File: src/rtl/store_write_queue.sv
// store_write_queue
//   Buffered store path between the execute stage and the memory/MMIO write
//   ports. Store requests are formatted into word-lane beats at enqueue time
//   and held in a DEPTH-entry FIFO, then drained one beat per handshake.
//
//   Optional feature macro: MISALIGNED_SPLIT_EN
//     defined   : misaligned SH/SW to dmem/imem is split into two beats
//     undefined : such requests are dropped with store_err
//
//   Ports
//     clk, rst_n                  clock, async active-low reset
//     req_valid/req_ready         request handshake (req_ready = !full)
//     req_funct3/addr/data        SB/SH/SW, byte address, right-justified data
//     wr_valid/wr_ready           write beat handshake
//     wr_addr/wr_data/wr_mask     beat address, lane data, byte enables
//     wr_dmem/imem/mmio/fb        region selects
//     count                       occupied FIFO entries
//     store_err                   one-cycle pulse after a dropped request
//
//   Output FSM (split build only)
//     state     | meaning
//     ST_FIRST  | presenting beat 0 of the head entry
//     ST_SECOND | presenting beat 1 of a split head entry
module store_write_queue #(
  parameter int DEPTH  = 4,
  parameter int ADDR_W = 32
) (
  input  logic                         clk,
  input  logic                         rst_n,
  input  logic                         req_valid,
  output logic                         req_ready,
  input  logic [2:0]                   req_funct3,
  input  logic [ADDR_W-1:0]            req_addr,
  input  logic [31:0]                  req_data,
  output logic                         wr_valid,
  input  logic                         wr_ready,
  output logic [ADDR_W-1:0]            wr_addr,
  output logic [31:0]                  wr_data,
  output logic [3:0]                   wr_mask,
  output logic                         wr_dmem,
  output logic                         wr_imem,
  output logic                         wr_mmio,
  output logic                         wr_fb,
  output logic [$clog2(DEPTH):0]       count,
  output logic                         store_err
);

  localparam int PTR_W = $clog2(DEPTH);
  localparam int CNT_W = PTR_W + 1;

  // sel bit order: {fb, mmio, imem, dmem}
  typedef struct packed {
    logic [ADDR_W-1:0] addr0;
    logic [31:0]       data0;
    logic [3:0]        mask0;
    logic [3:0]        sel;
`ifdef MISALIGNED_SPLIT_EN
    logic              split;
    logic [31:0]       data1;
    logic [3:0]        mask1;
`endif
  } entry_t;

  entry_t            fifo_mem [DEPTH];
  entry_t            head;
  entry_t            fmt;
  logic [PTR_W-1:0]  wr_ptr;
  logic [PTR_W-1:0]  rd_ptr;
  logic              full;
  logic              push;
  logic              pop;
  logic              drop;

  logic [1:0]        k;
  logic [3:0]        region;
  logic              is_dmem, is_imem, is_mmio, is_fb, is_mem;
  logic              f_ok, misalign;
  logic [3:0]        base;
  logic [31:0]       datum;
  logic [7:0]        mask_wide;
  logic [63:0]       data_wide;

  // Request formatting: everything a beat needs is computed before enqueue.
  always_comb begin
    k         = req_addr[1:0];
    region    = req_addr[ADDR_W-1 -: 4];
    is_dmem   = (region == 4'b0001) || (region == 4'b0011);
    is_imem   = (region == 4'b0010) || (region == 4'b0011);
    is_mmio   = (region == 4'b1000);
    is_fb     = (region == 4'b1001);
    is_mem    = is_dmem || is_imem;
    f_ok      = 1'b1;
    base      = 4'b0000;
    datum     = 32'h0;
    case (req_funct3)
      3'b000:  begin base = 4'b0001; datum = {24'h0, req_data[7:0]};  end
      3'b001:  begin base = 4'b0011; datum = {16'h0, req_data[15:0]}; end
      3'b010:  begin base = 4'b1111; datum = req_data;                end
      default: f_ok = 1'b0;
    endcase
    misalign  = ((req_funct3 == 3'b001) && (k == 2'd3)) ||
                ((req_funct3 == 3'b010) && (k != 2'd0));
    // Double-width shifts: low half is beat 0, high half spills into beat 1.
    mask_wide = {4'b0000, base} << k;
    data_wide = {32'h0, req_data} << {k, 3'b000};

    fmt       = '0;
    fmt.sel   = {is_fb, is_mmio, is_imem, is_dmem};
    fmt.addr0 = {req_addr[ADDR_W-1:2], 2'b00};
    fmt.data0 = datum << {k, 3'b000};
    fmt.mask0 = base << k;
    if (is_mmio) begin
      fmt.addr0 = req_addr;
    end else if (is_fb && (req_funct3 == 3'b000)) begin
      fmt.addr0 = req_addr;
      fmt.data0 = {24'h0, req_data[7:0]};
      fmt.mask0 = 4'b0001;
    end else if (!is_mem && !is_fb) begin
      fmt.mask0 = 4'b0000;
    end

`ifdef MISALIGNED_SPLIT_EN
    if (is_mem && misalign) begin
      fmt.split = 1'b1;
      fmt.data0 = data_wide[31:0];
      fmt.mask0 = mask_wide[3:0];
      fmt.data1 = data_wide[63:32];
      fmt.mask1 = mask_wide[7:4];
    end
    drop = !f_ok || (misalign && !is_mem);
`else
    drop = !f_ok || misalign;
`endif
  end

  assign full      = (count == CNT_W'(DEPTH));
  assign req_ready = !full;
  assign push      = req_valid && req_ready && !drop;
  assign head      = fifo_mem[rd_ptr];

`ifdef MISALIGNED_SPLIT_EN
  typedef enum logic {ST_FIRST, ST_SECOND} state_t;
  state_t state;

  assign pop = wr_valid && wr_ready && ((state == ST_SECOND) || !head.split);

  always_ff @(posedge clk or negedge rst_n) begin
    if (!rst_n) begin
      state <= ST_FIRST;
    end else begin
      case (state)
        ST_FIRST:  if (wr_valid && wr_ready && head.split) state <= ST_SECOND;
        ST_SECOND: if (wr_valid && wr_ready)               state <= ST_FIRST;
        default:   state <= ST_FIRST;
      endcase
    end
  end
`else
  assign pop = wr_valid && wr_ready;
`endif

  // Beat fields come straight from the head entry flops; zeroed when empty.
  always_comb begin
    wr_valid = (count != '0);
    wr_addr  = '0;
    wr_data  = '0;
    wr_mask  = '0;
    wr_dmem  = 1'b0;
    wr_imem  = 1'b0;
    wr_mmio  = 1'b0;
    wr_fb    = 1'b0;
    if (wr_valid) begin
      wr_addr = head.addr0;
      wr_data = head.data0;
      wr_mask = head.mask0;
      {wr_fb, wr_mmio, wr_imem, wr_dmem} = head.sel;
`ifdef MISALIGNED_SPLIT_EN
      if (state == ST_SECOND) begin
        wr_addr = head.addr0 + ADDR_W'(4);
        wr_data = head.data1;
        wr_mask = head.mask1;
      end
`endif
    end
  end

  always_ff @(posedge clk) begin
    if (push) fifo_mem[wr_ptr] <= fmt;
  end

  always_ff @(posedge clk or negedge rst_n) begin
    if (!rst_n) begin
      wr_ptr    <= '0;
      rd_ptr    <= '0;
      count     <= '0;
      store_err <= 1'b0;
    end else begin
      store_err <= req_valid && req_ready && drop;
      if (push) wr_ptr <= wr_ptr + 1'b1;
      if (pop)  rd_ptr <= rd_ptr + 1'b1;
      case ({push, pop})
        2'b10:   count <= count + 1'b1;
        2'b01:   count <= count - 1'b1;
        default: count <= count;
      endcase
    end
  end

endmodule

File: config.mk
export PLATFORM = ihp-sg13g2
export DESIGN_NAME = store_write_queue
export DESIGN_NICKNAME = d
export VERILOG_FILES = /design/src/rtl/store_write_queue.sv
export SDC_FILE = /design/constraint.sdc
export NUM_CORES = 1
export LEC_CHECK = 0
export BUFFER_PORTS_ARGS = -buffer_cell sg13g2_buf_2
export CAP_MARGIN = 10
export CORE_ASPECT_RATIO = 0.8
export CORE_MARGIN = 20
export CORE_UTILIZATION = 35
export CTS_CLUSTER_DIAMETER = 80
export DETAILED_ROUTE_END_ITERATION = 7
export PLACE_DENSITY = 0.53
export SYNTH_ARGS = -nofsm -noshare
export SYNTH_HDL_FRONTEND = slang
export SYNTH_SLANG_ARGS = --single-unit
export TNS_END_PERCENT = 30
File: constraint.sdc
create_clock -name clk -period 1.45 [get_ports clk]
set_input_delay 0 -clock clk [delete_from_list [all_inputs] [get_ports clk]]
set_output_delay 0 -clock clk [all_outputs]
set_load 0.02 [all_outputs]
==> impl_metrics.json, run 1 <==
{
  "status": "finished, final reports clean",
  "min_period_over_period_pct": 93.01,
  "cts.path.max_buffers": 3,
  "place.gp.congestion": 0.5209,
  "drtPass1Iterations": 4,
  "synth-xor-area-share_pct": 0.3285,
  "wirelength_um": 54830,
  "metal2Wirelength_um": 27390,
  "period_minus_slack_ns": 1.349,
  "viasPerCell": 5.634,
  "cp.required_ns": 1.59,
  "holdCritPathClass": "primary input to flop",
  "drive_gt1_share_pct": 14.50,
  "area_growth_syn_to_layout_pct": 23.44,
  "path_clk_slew_ns": 0.02,
  "syn_area_um2": 26520,
  "die_w_um": 347.7,
  "skew_ns": 0.004981,
  "maxSlewViolCount": 0,
  "hold_viol_final": 0,
  "reg2reg_from": "count[0]",
  "rsz0062_at_grt": "true",
  "drv_fanout": 0,
  "r2r_cells": 8,
  "yosys_register_bits": 296,
  "ys_types": 35,
  "drc_errors": 0,
  "grt_use_total_pct": 7.183,
  "yosys-top-cells-area": "dfrbpq_1 (55%), mux2_1 (11%), mux4_1 (10%)",
  "post-synth-top-area-fraction_pct": 54.69,
  "fill_cells": 4309,
  "synthSimpleGateAreaFrac_pct": 10.13,
  "drt-initial-drc-count": 370,
  "portBuffers": 148,
  "synth_top_area_cell": "dfrbpq_1",
  "yosysMostFrequentCell": "dfrbpq_1",
  "fin_nets": 1831,
  "total_power_uw": 32750,
  "pin_count": 149,
  "worstPathArrival_ns": 1.49,
  "clock_sinks": 296,
  "fin_hold_ws_ns": 0.03668,
  "muxShareOfSynthArea_pct": 21.36,
  "postRouteAntennaNets": 0,
  "htree_levels": 3,
  "yosysWarnings": 1,
  "die_h_um": 286.2,
  "maxSlewHeadroom_pct": 86.47,
  "grt_max_degree": 9,
  "route.vias.total": 9944,
  "vdd_ir_drop_max_mv": 9.105,
  "ys.flop_type": "dfrbpq_1",
  "drv_cap": 0,
  "seq_area_frac_synth_pct": 54.69,
  "grt_pass1_wl_um": 82220,
  "dr_wl_metal4_um": 710,
  "grt_overflow": 0,
  "max_clock_freq_mhz": 741.5,
  "worstSetupPathType": "primary input to flop",
  "synthTopCellsByCount": "dfrbpq_1 (296), nand2_1 (169), mux2_1 (161), o21ai_1 (155), nor2b_1 (76)",
  "synth_compound_area_share_pct": 7.369,
  "cp-end-kind": "flop",
  "crit_path_start_kind": "primary input",
  "start_util_pct": 35.68,
  "core_um2": 74320,
  "cts_buffers": 48,
  "std_cell_rows": 64,
  "grt_pass1_vias": 11110,
  "antenna_found_initial": 0,
  "finalSetupViolations": 0,
  "endpoint": "fifo_mem[2][31]",
  "n_antenna_cell": 0,
  "clock-root-buffer": "buf_16",
  "wl_per_cell_um": 31.07,
  "syn_area_per_cell_um2": 22.55,
  "wl_metal3_um": 26730,
  "p_per_area_nw_per_um2": 1001,
  "synth_comb_area_leader": "multiplexers",
  "cts_tree": "done",
  "startpoint": "req_addr[30]",
  "dp_hpwl_um": 43270,
  "worst-path-max-fanout": 8,
  "ff2ff_setup_slack_ns": 0.15,
  "syn_inst": 1176,
  "tightestPinTransition_ns": 0.3393,
  "r2r_end": "fifo_mem[0][18]",
  "p_leak_uw": 2.817,
  "taps": 0,
  "clock_latency_ns": 0.27,
  "dieArea_um2": 99520
}
worst min-delay path by stage:
stage	cells after the start	slack (ns)	to	from
floorplan	0	0.1	count[0]	rst_n
global placement	2	0.22	fifo_mem[1][65]	req_addr[25]
detailed placement	2	0.22	fifo_mem[0][63]	req_addr[23]
CTS	3	0.004	fifo_mem[3][40]	req_addr[0]
global route	3	0.008	fifo_mem[1][40]	req_addr[0]
finish	3	0.04	fifo_mem[1][40]	req_addr[0]
layer usage:
metal	track usage [%]	vias up	share of wire (%)
Metal1	-	5381	-
Metal2	16.13	4486	50
Metal3	12.85	77	49
Metal4	0.06442	0	1.3
Metal5	0	-	0
report_power, final:
part | switching (µW) | internal [µW]
Clock | 2570 | 5080
Sequential | 1040 | 15300
Combinational | 3640 | 5150
Total | 7240 | 25500
kinds of logic after synthesis:
| logic type | count (synthesis) |
|---|---|
| other cells | 1 |
| flops | 296 |
| simple gates | 321 |
| mux | 233 |
| buf+inv | 115 |
| compound gates | 204 |
| xor+xnor | 6 |
registers in the layout (all words and copies together) (netlist names):
signal and count:
count 3, fifo_mem 288, rd_ptr 2, store_err 1, wr_ptr 2
repair_timing:
item	CTS	global route
setup buffers	0	0
resized for setup	6	6
setup endpoints to repair	48	50
pin swaps	0	1
hold endpoints to repair	126	0
gates cloned	0	0
hold buffers	33	0
critical path, stage by stage:
cell and delay (ns):
dlygate4sd3_1 0.36, buf_2 0.14, nand2b_1 0.15, nor4_2 0.27, buf_1 0.26, a21o_1 0.21
o21ai_1 0.09
final cells by class:
| class | instances | area, µm² | area share (%) |
|---|---|---|---|
| Sequential cell | 296 | 14500 | 44.32 |
| Multi-Input combinational cell | 764 | 10410 | 31.79 |
| Timing Repair Buffer | 349 | 3339 | 10.20 |
| Clock buffer | 51 | 2292 | 7.001 |
| Tie cell | 288 | 2090 | 6.386 |
| Inverter | 13 | 72.58 | 0.2217 |
| Clock inverter | 4 | 27.22 | 0.08315 |
per-stage QoR:
stage	setup slack, ns	TNS [ns]	instances	instance area, µm²	utilization, %
finish	0.1014	0	1765	32730	44.04
global route	-0.0002037	-0.0002037	1765	32730	44.04
CTS	0.0004809	0	1765	32710	44.02
detailed placement	0.1153	0	1677	29830	40.14
global placement	0.1492	0	1677	29830	40.14
floorplan	0.2855	0	1463	28600	-
layout by cell type, fill, tap and decap left out, types with 17 or more instances in the layout:
| cell | count |
|---|---|
| dfrbpq_1 | 294 |
| nand3_1 | 22 |
| mux4_1 | 72 |
| buf_1 | 127 |
| mux2_1 | 161 |
| nand2_1 | 169 |
| buf_2 | 169 |
| o21ai_1 | 155 |
| tiehi | 288 |
| nor2b_1 | 76 |
| a21o_1 | 20 |
| buf_16 | 50 |
| dlygate4sd3_1 | 33 |
| a21oi_1 | 17 |
(Power assumes the default switching activity.)
==> run 2: changes to the inputs <==
--- a/config.mk
+++ b/config.mk
@@ -13,6 +13,8 @@
 export CTS_CLUSTER_DIAMETER = 80
 export DETAILED_ROUTE_END_ITERATION = 7
 export PLACE_DENSITY = 0.53
+export SETUP_SLACK_MARGIN = 0.3
+export SLEW_MARGIN = 20
 export SYNTH_ARGS = -nofsm -noshare
 export SYNTH_HDL_FRONTEND = slang
 export SYNTH_SLANG_ARGS = --single-unit
==> constraint.sdc (replaced) <==
create_clock -name clk -period 1.5 [get_ports clk]
set_input_delay 0 -clock clk [delete_from_list [all_inputs] [get_ports clk]]
set_output_delay 0 -clock clk [all_outputs]
set_load 0.02 [all_outputs]
==> run 2 against run 1 <==
Compared with the run above: power is 1.9% higher; clock-buffer cell count is 1 lower; clock power is 5.1% lower; sequential power is 3% lower; die area stayed put; critical path depth is 1 lower; flip-flop and latch count stayed put; sequential share of layout area is 2.8 points lower; global-route usage is 0.053 points higher; design area is 6.7% higher; wire length is 1.6% higher; critical path type is now flop to output port; critical endpoint is now wr_dmem; highest routed layer is now Metal5.
==> impl_metrics.json, run 2 (synthesized netlist as in run 1, its figures left out) <==
{
  "cp-end-kind": "output port",
  "fin_area_um2": 34920,
  "largest_reg_flops": 288,
  "p_per_area_nw_per_um2": 955.3,
  "path_cells": "buf_2 -> buf_8 -> buf_16 -> mux4_1 -> nor2b_2 -> buf_8",
  "total_power_uw": 33360,
  "hold_viol_final": 0,
  "status": "finished, final reports clean",
  "grt_pass1_vias": 11083,
  "regMostFlops": "fifo_mem",
  "crit_path_start_kind": "flop",
  "worstPathArrival_ns": 1.23,
  "drv_cap": 0,
  "min_period_over_period_pct": 81.94,
  "place.gp.congestion": 0.5157,
  "antenna_found_initial": 0,
  "start_util_pct": 35.68,
  "maxSlewViolCount": 0,
  "p_leak_uw": 2.734,
  "clock_latency_ns": 0.27,
  "worst_path_most_repeated_cell": "buf_8",
  "holdCritPathClass": "primary input to flop",
  "drive_gt1_share_pct": 19.97,
  "finalSetupViolations": 0,
  "grt_use_total_pct": 7.236,
  "drc_errors": 0,
  "dp_hpwl_um": 42790,
  "drtPass1Iterations": 4,
  "fin_nets": 1876,
  "cp_slowest_cell": "dfrbpq_2",
  "drv_fanout": 0,
  "wl_per_cell_um": 30.82,
  "dieArea_um2": 99520,
  "setup_tns_ns": 0,
  "cts_buffers": 47,
  "cts_tree": "done",
  "maxSlewHeadroom_pct": 82.30,
  "worstSetupPathType": "flop to output port",
  "postRouteAntennaNets": 0,
  "max_clock_freq_mhz": 813.6,
  "std_cell_rows": 64,
  "worst-path-max-fanout": 6,
  "die_h_um": 286.2,
  "skew_ns": 0.007137,
  "rsz0062_at_grt": "true",
  "portBuffers": 148,
  "grt_pass1_wl_um": 82730,
  "period_minus_slack_ns": 1.229,
  "wirelength_um": 55730,
  "final_common_cell": "dfrbpq_1",
  "path_clk_slew_ns": 0.02,
  "area_growth_syn_to_layout_pct": 31.70,
  "vdd_ir_drop_max_mv": 14.23,
  "route.vias.total": 10216,
  "grt_overflow": 0,
  "cp.required_ns": 1.50,
  "viasPerCell": 5.650,
  "dpl-instance-area_um2": 29880,
  "core_um2": 74320,
  "htree_levels": 3,
  "die_w_um": 347.7,
  "clock_sinks": 296,
  "drt-initial-drc-count": 359,
  "tightestPinTransition_ns": 0.4437,
  "final_core_util_pct": 46.99,
  "taps": 0,
  "n_antenna_cell": 0,
  "cts.path.max_buffers": 3,
  "grt_max_degree": 9,
  "most-common-layout-cells": "dfrbpq_1 (291), tiehi (288), nand2_1 (166)",
  "pin_count": 149,
  "clock-root-buffer": "buf_16",
  "max_stage_delay_ns": 0.26,
  "reg_top3": "fifo_mem x288, count x3"
}
[run 2: stage by stage]
step                setup slack (ns)  hold slack (ns)  instances
finish                        0.2709          0.06237       1808
global route                  0.1509          0.02887       1808
CTS                           0.1870       0.00006553       1780
detailed placement           0.06501           0.2208       1679
global placement              0.1173           0.2222       1679
floorplan                     0.3355          0.09701       1463
[run 2: cell type report]
class | count | area (µm²)
tie cells | 288 | 2090
repair buffers | 395 | 5461
clock inverters | 2 | 16.33
fillers | 4195 | 39400
inverters | 13 | 72.58
multi-input cells | 764 | 10530
clock buffers | 50 | 2246
flip-flops and latches | 296 | 14510
[run 2: report_power, final]
part / total, µW / internal (µW) / switching, µW
clock network: 7260 / 4810 / 2450
logic: 10300 / 6480 / 3830
registers: 15800 / 14800 / 1020
[run 2: worst max-delay path, delay by kind of cell (launching register included)]
family / cells / cell delay [ns]
multiplexers: 1 / 0.24
flip-flops: 1 / 0.26
buffers and inverters: 4 / 0.36
AND/OR/NAND/NOR: 1 / 0.10
[run 2: what timing repair did]
| item | in CTS | in global routing |
|---|---|---|
| setup endpoints to repair | 318 | 323 |
| resized for setup | 120 | 122 |
| gates cloned | 0 | 0 |
| endpoints found under the hold margin | 138 | 2 |
| pin swaps | 3 | 12 |
| hold buffers | 35 | 1 |
| setup buffers | 14 | 27 |
[run 2: final timing paths]
path | slack, ns | to | startpoint | depth (start not counted)
setup reg to reg | 0.28 | fifo_mem[1][56] | count[1] | 8
setup / recovery | 0.27 | wr_dmem | rd_ptr[0] | 6
hold reg to reg | 0.28 | fifo_mem[2][17] | fifo_mem[2][17] | 2
max in group asynchronous | 1.08 | count[2] | rst_n | 2
hold / removal | 0.06 | fifo_mem[0][1] | req_addr[29] | 3
min in group asynchronous | 0.39 | rd_ptr[1] | rst_n | 2
[run 2: layer usage]
metal / global-route usage (%) / routed length [µm] / vias up
Metal5: 0 / 70 / -
Metal4: 0.06013 / 861 / 5
Metal3: 12.82 / 26560 / 118
Metal2: 16.41 / 28230 / 4624
Metal1: - / - / 5469
==> run 3: changes to the inputs <==
--- a/config.mk
+++ b/config.mk
@@ -5,6 +5,7 @@
 export SDC_FILE = /design/constraint.sdc
 export NUM_CORES = 1
 export LEC_CHECK = 0
+export ABC_AREA = 1
 export BUFFER_PORTS_ARGS = -buffer_cell sg13g2_buf_2
 export CAP_MARGIN = 10
 export CORE_ASPECT_RATIO = 0.8
==> constraint.sdc (replaced) <==
create_clock -name clk -period 1.25 [get_ports clk]
set_input_delay 0 -clock clk [delete_from_list [all_inputs] [get_ports clk]]
set_output_delay 0 -clock clk [all_outputs]
set_load 0.02 [all_outputs]
==> run 3 against run 2 <==
Compared with the run above: the run now ends with setup timing unresolved; design area rose by 17%; non-clock buffer count is 118 higher; clock power increased by 21%; first-iteration DRC count grew 55%; setup slack lost 0.34 ns; synthesized cell count rose by 56%; core utilization is 5.6 points higher; wire length up 14%; critical path depth is 7 higher; critical path type is now flop to flop; critical endpoint is now fifo_mem[2][24]; largest power group unchanged.
==> impl_metrics.json, run 3 <==
{
  "period_minus_slack_ns": 1.322,
  "grt_pass1_wl_um": 96390,
  "worst_path_most_repeated_cell": "buf_8",
  "p_per_area_nw_per_um2": 1141,
  "viasPerCell": 5.259,
  "start_util_pct": 35.95,
  "maxSlewViolCount": 0,
  "skew_ns": 0.003937,
  "most-common-layout-cells": "nand2_1 (377), dfrbpq_1 (291), tiehi (288)",
  "syn_area_um2": 27810,
  "worstPathArrival_ns": 1.47,
  "fill_cells": 4344,
  "synthTopCellsByCount": "nand2_1 (435), dfrbpq_1 (296), o21ai_1 (258), a21oi_1 (213)",
  "syn_inst": 1835,
  "drv_cap": 0,
  "crit_path_start_kind": "flop",
  "clock_latency_ns": 0.27,
  "largest_reg_flops": 288,
  "antenna_found_initial": 0,
  "path_cells": "nor2_2 -> nand2_2 -> and2_2 -> nand3_1 -> buf_8 -> inv_8 -> nand3_1 -> buf_8 -> buf_8 -> inv_8 -> buf_8 -> nand2_1 -> nand2_1",
  "clock-root-buffer": "buf_16",
  "ff2ff_setup_slack_ns": -0.07,
  "tightestPinTransition_ns": 0.2903,
  "n_antenna_cell": 0,
  "wirelength_um": 63540,
  "cp.required_ns": 1.40,
  "die_h_um": 292.1,
  "fin_ws_ns": -0.07246,
  "fin_nets": 2621,
  "portBuffers": 148,
  "taps": 0,
  "maxSlewHeadroom_pct": 88.42,
  "startpoint": "count[0]",
  "cts_tree": "done",
  "post-synth-top-area-fraction_pct": 52.14,
  "r2r_cells": 13,
  "grt_use_total_pct": 7.836,
  "dp.cells": 2430,
  "cts.path.max_buffers": 3,
  "hold_viol_final": 0,
  "drive_gt1_share_pct": 25.43,
  "path_clk_slew_ns": 0.02,
  "cp_slowest_cell": "dfrbpq_2",
  "grt_pass1_vias": 14269,
  "final_core_util_pct": 52.62,
  "ys.flop_type": "dfrbpq_1",
  "worst-path-max-fanout": 8,
  "seq_area_frac_synth_pct": 52.14,
  "max_clock_freq_mhz": 756.2,
  "ys_types": 28,
  "area_growth_syn_to_layout_pct": 46.37,
  "place.gp.congestion": 0.4962,
  "p_leak_uw": 2.649,
  "syn_area_per_cell_um2": 15.16,
  "grt_max_degree": 9,
  "pin_count": 149,
  "status": "finished with violations",
  "dieArea_um2": 103800,
  "vdd_ir_drop_max_mv": 26.98,
  "cp-end-kind": "flop",
  "drv_fanout": 0,
  "drc_errors": 0,
  "synth_top_area_cell": "dfrbpq_1",
  "final_common_cell": "nand2_1",
  "cp_num_buf_inv": 6,
  "drt-initial-drc-count": 556,
  "yosysMostFrequentCell": "nand2_1",
  "setup_tns_ns": -5.743,
  "std_cell_rows": 65,
  "regMostFlops": "fifo_mem",
  "cts_buffers": 47,
  "drtPass1Iterations": 5,
  "min_period_over_period_pct": 105.8,
  "dp_hpwl_um": 48140,
  "rsz0062_at_grt": "true",
  "finalSetupViolations": 204,
  "max_stage_delay_ns": 0.19,
  "htree_levels": 3,
  "endpoint": "fifo_mem[2][24]",
  "holdCritPathClass": "primary input to flop",
  "postRouteAntennaNets": 0,
  "wl_per_cell_um": 24.90,
  "worstSetupPathType": "flop to flop",
  "violations": "setup timing",
  "dpl_worst_slack_ns": -0.08970,
  "clock_sinks": 296,
  "cp_top_family": "simple AND/OR/NAND/NOR gates",
  "crit_cells": 13,
  "die_w_um": 355.2,
  "final_cells": 2552,
  "yosys_register_bits": 296,
  "core_um2": 77370,
  "yosys-top-cells-area": "dfrbpq_1 (52%), nand2_1 (11%), o21ai_1 (8.4%)",
  "reg_top3": "fifo_mem x288, count x3",
  "reg2reg_from": "count[0]",
  "r2r_end": "fifo_mem[2][24]",
  "route.vias.total": 13420,
  "grt_overflow": 0,
  "fin_hold_ws_ns": 0.03887,
  "yosysWarnings": 1
}
==> run 3: area by class of cell <==
cell class                 instances  area, µm²  share of cell area [%]
multi-input combinational       1256      11360                   27.90
timing repair buffer             513       9573                   23.51
sequential                       296      14510                   35.64
clock buffer                      50       2268                   5.571
inverter                         148      901.8                   2.215
tie                              288       2090                   5.134
clock inverter                     1      7.258                 0.01783
==> run 3: kinds of logic (layout without fill, tap and decap cells) <==
family	after synthesis	count (layout)	synth area share, %
AOI/OAI and AO/OA	473	473	15.45
buffers and inverters	282	712	9.883
xor gates and xnor gates	5	5	0.2609
DFF	296	296	52.14
and+or+nand+nor	778	778	22.24
other	1	288	0.02609
==> run 3: what timing repair did <==
action,in CTS,in global routing
hold endpoints to repair,123,0
setup endpoints to repair,366,368
pin swaps,86,60
resized for setup,390,150
setup buffers,22,17
hold buffers,32,0
==> run 3: worst min-delay path, cell delays in order <==
cell and delay (ns):
buf_2 0.06, nand2_2 0.05, buf_2 0.10, xnor2_1 0.06
==> run 3: per-stage QoR <==
stage          area [µm²]  total power (µW)
2_1_floorplan       30030             25980
3_3_place_gp        32940             30880
3_5_place_dp        32940             31070
4_1_cts             39380             45840
5_1_grt             40710             48690
6_report            40710             46460
==> run 3: routing by layer <==
metal	up-vias	routed length, µm	global-route usage [%]	part of all wire [%]
Metal1	7330	-	-	-
Metal2	5946	32950	18.10	52
Metal3	142	29730	13.64	47
Metal4	2	856	0.02452	1.3
Metal5	-	3	0	0.0047
==> run 3: worst min path at each step <==
stage / start / to / slack [ns] / cells after the start
after floorplan: rst_n / count[2] / 0.1 / 0
final: wr_ready / rd_ptr[0] / 0.04 / 4
after CTS: req_data[1] / fifo_mem[1][9] / 0.01 / 3
after global placement: req_addr[21] / fifo_mem[3][61] / 0.23 / 3
after detailed placement: req_addr[21] / fifo_mem[3][61] / 0.23 / 3
after global routing: wr_ready / rd_ptr[0] / 0.002 / 4
==> run 3: power by group <==
group,internal (µW),switching [µW]
logic,10400,8470
registers,17700,1170
clock network,5820,2970
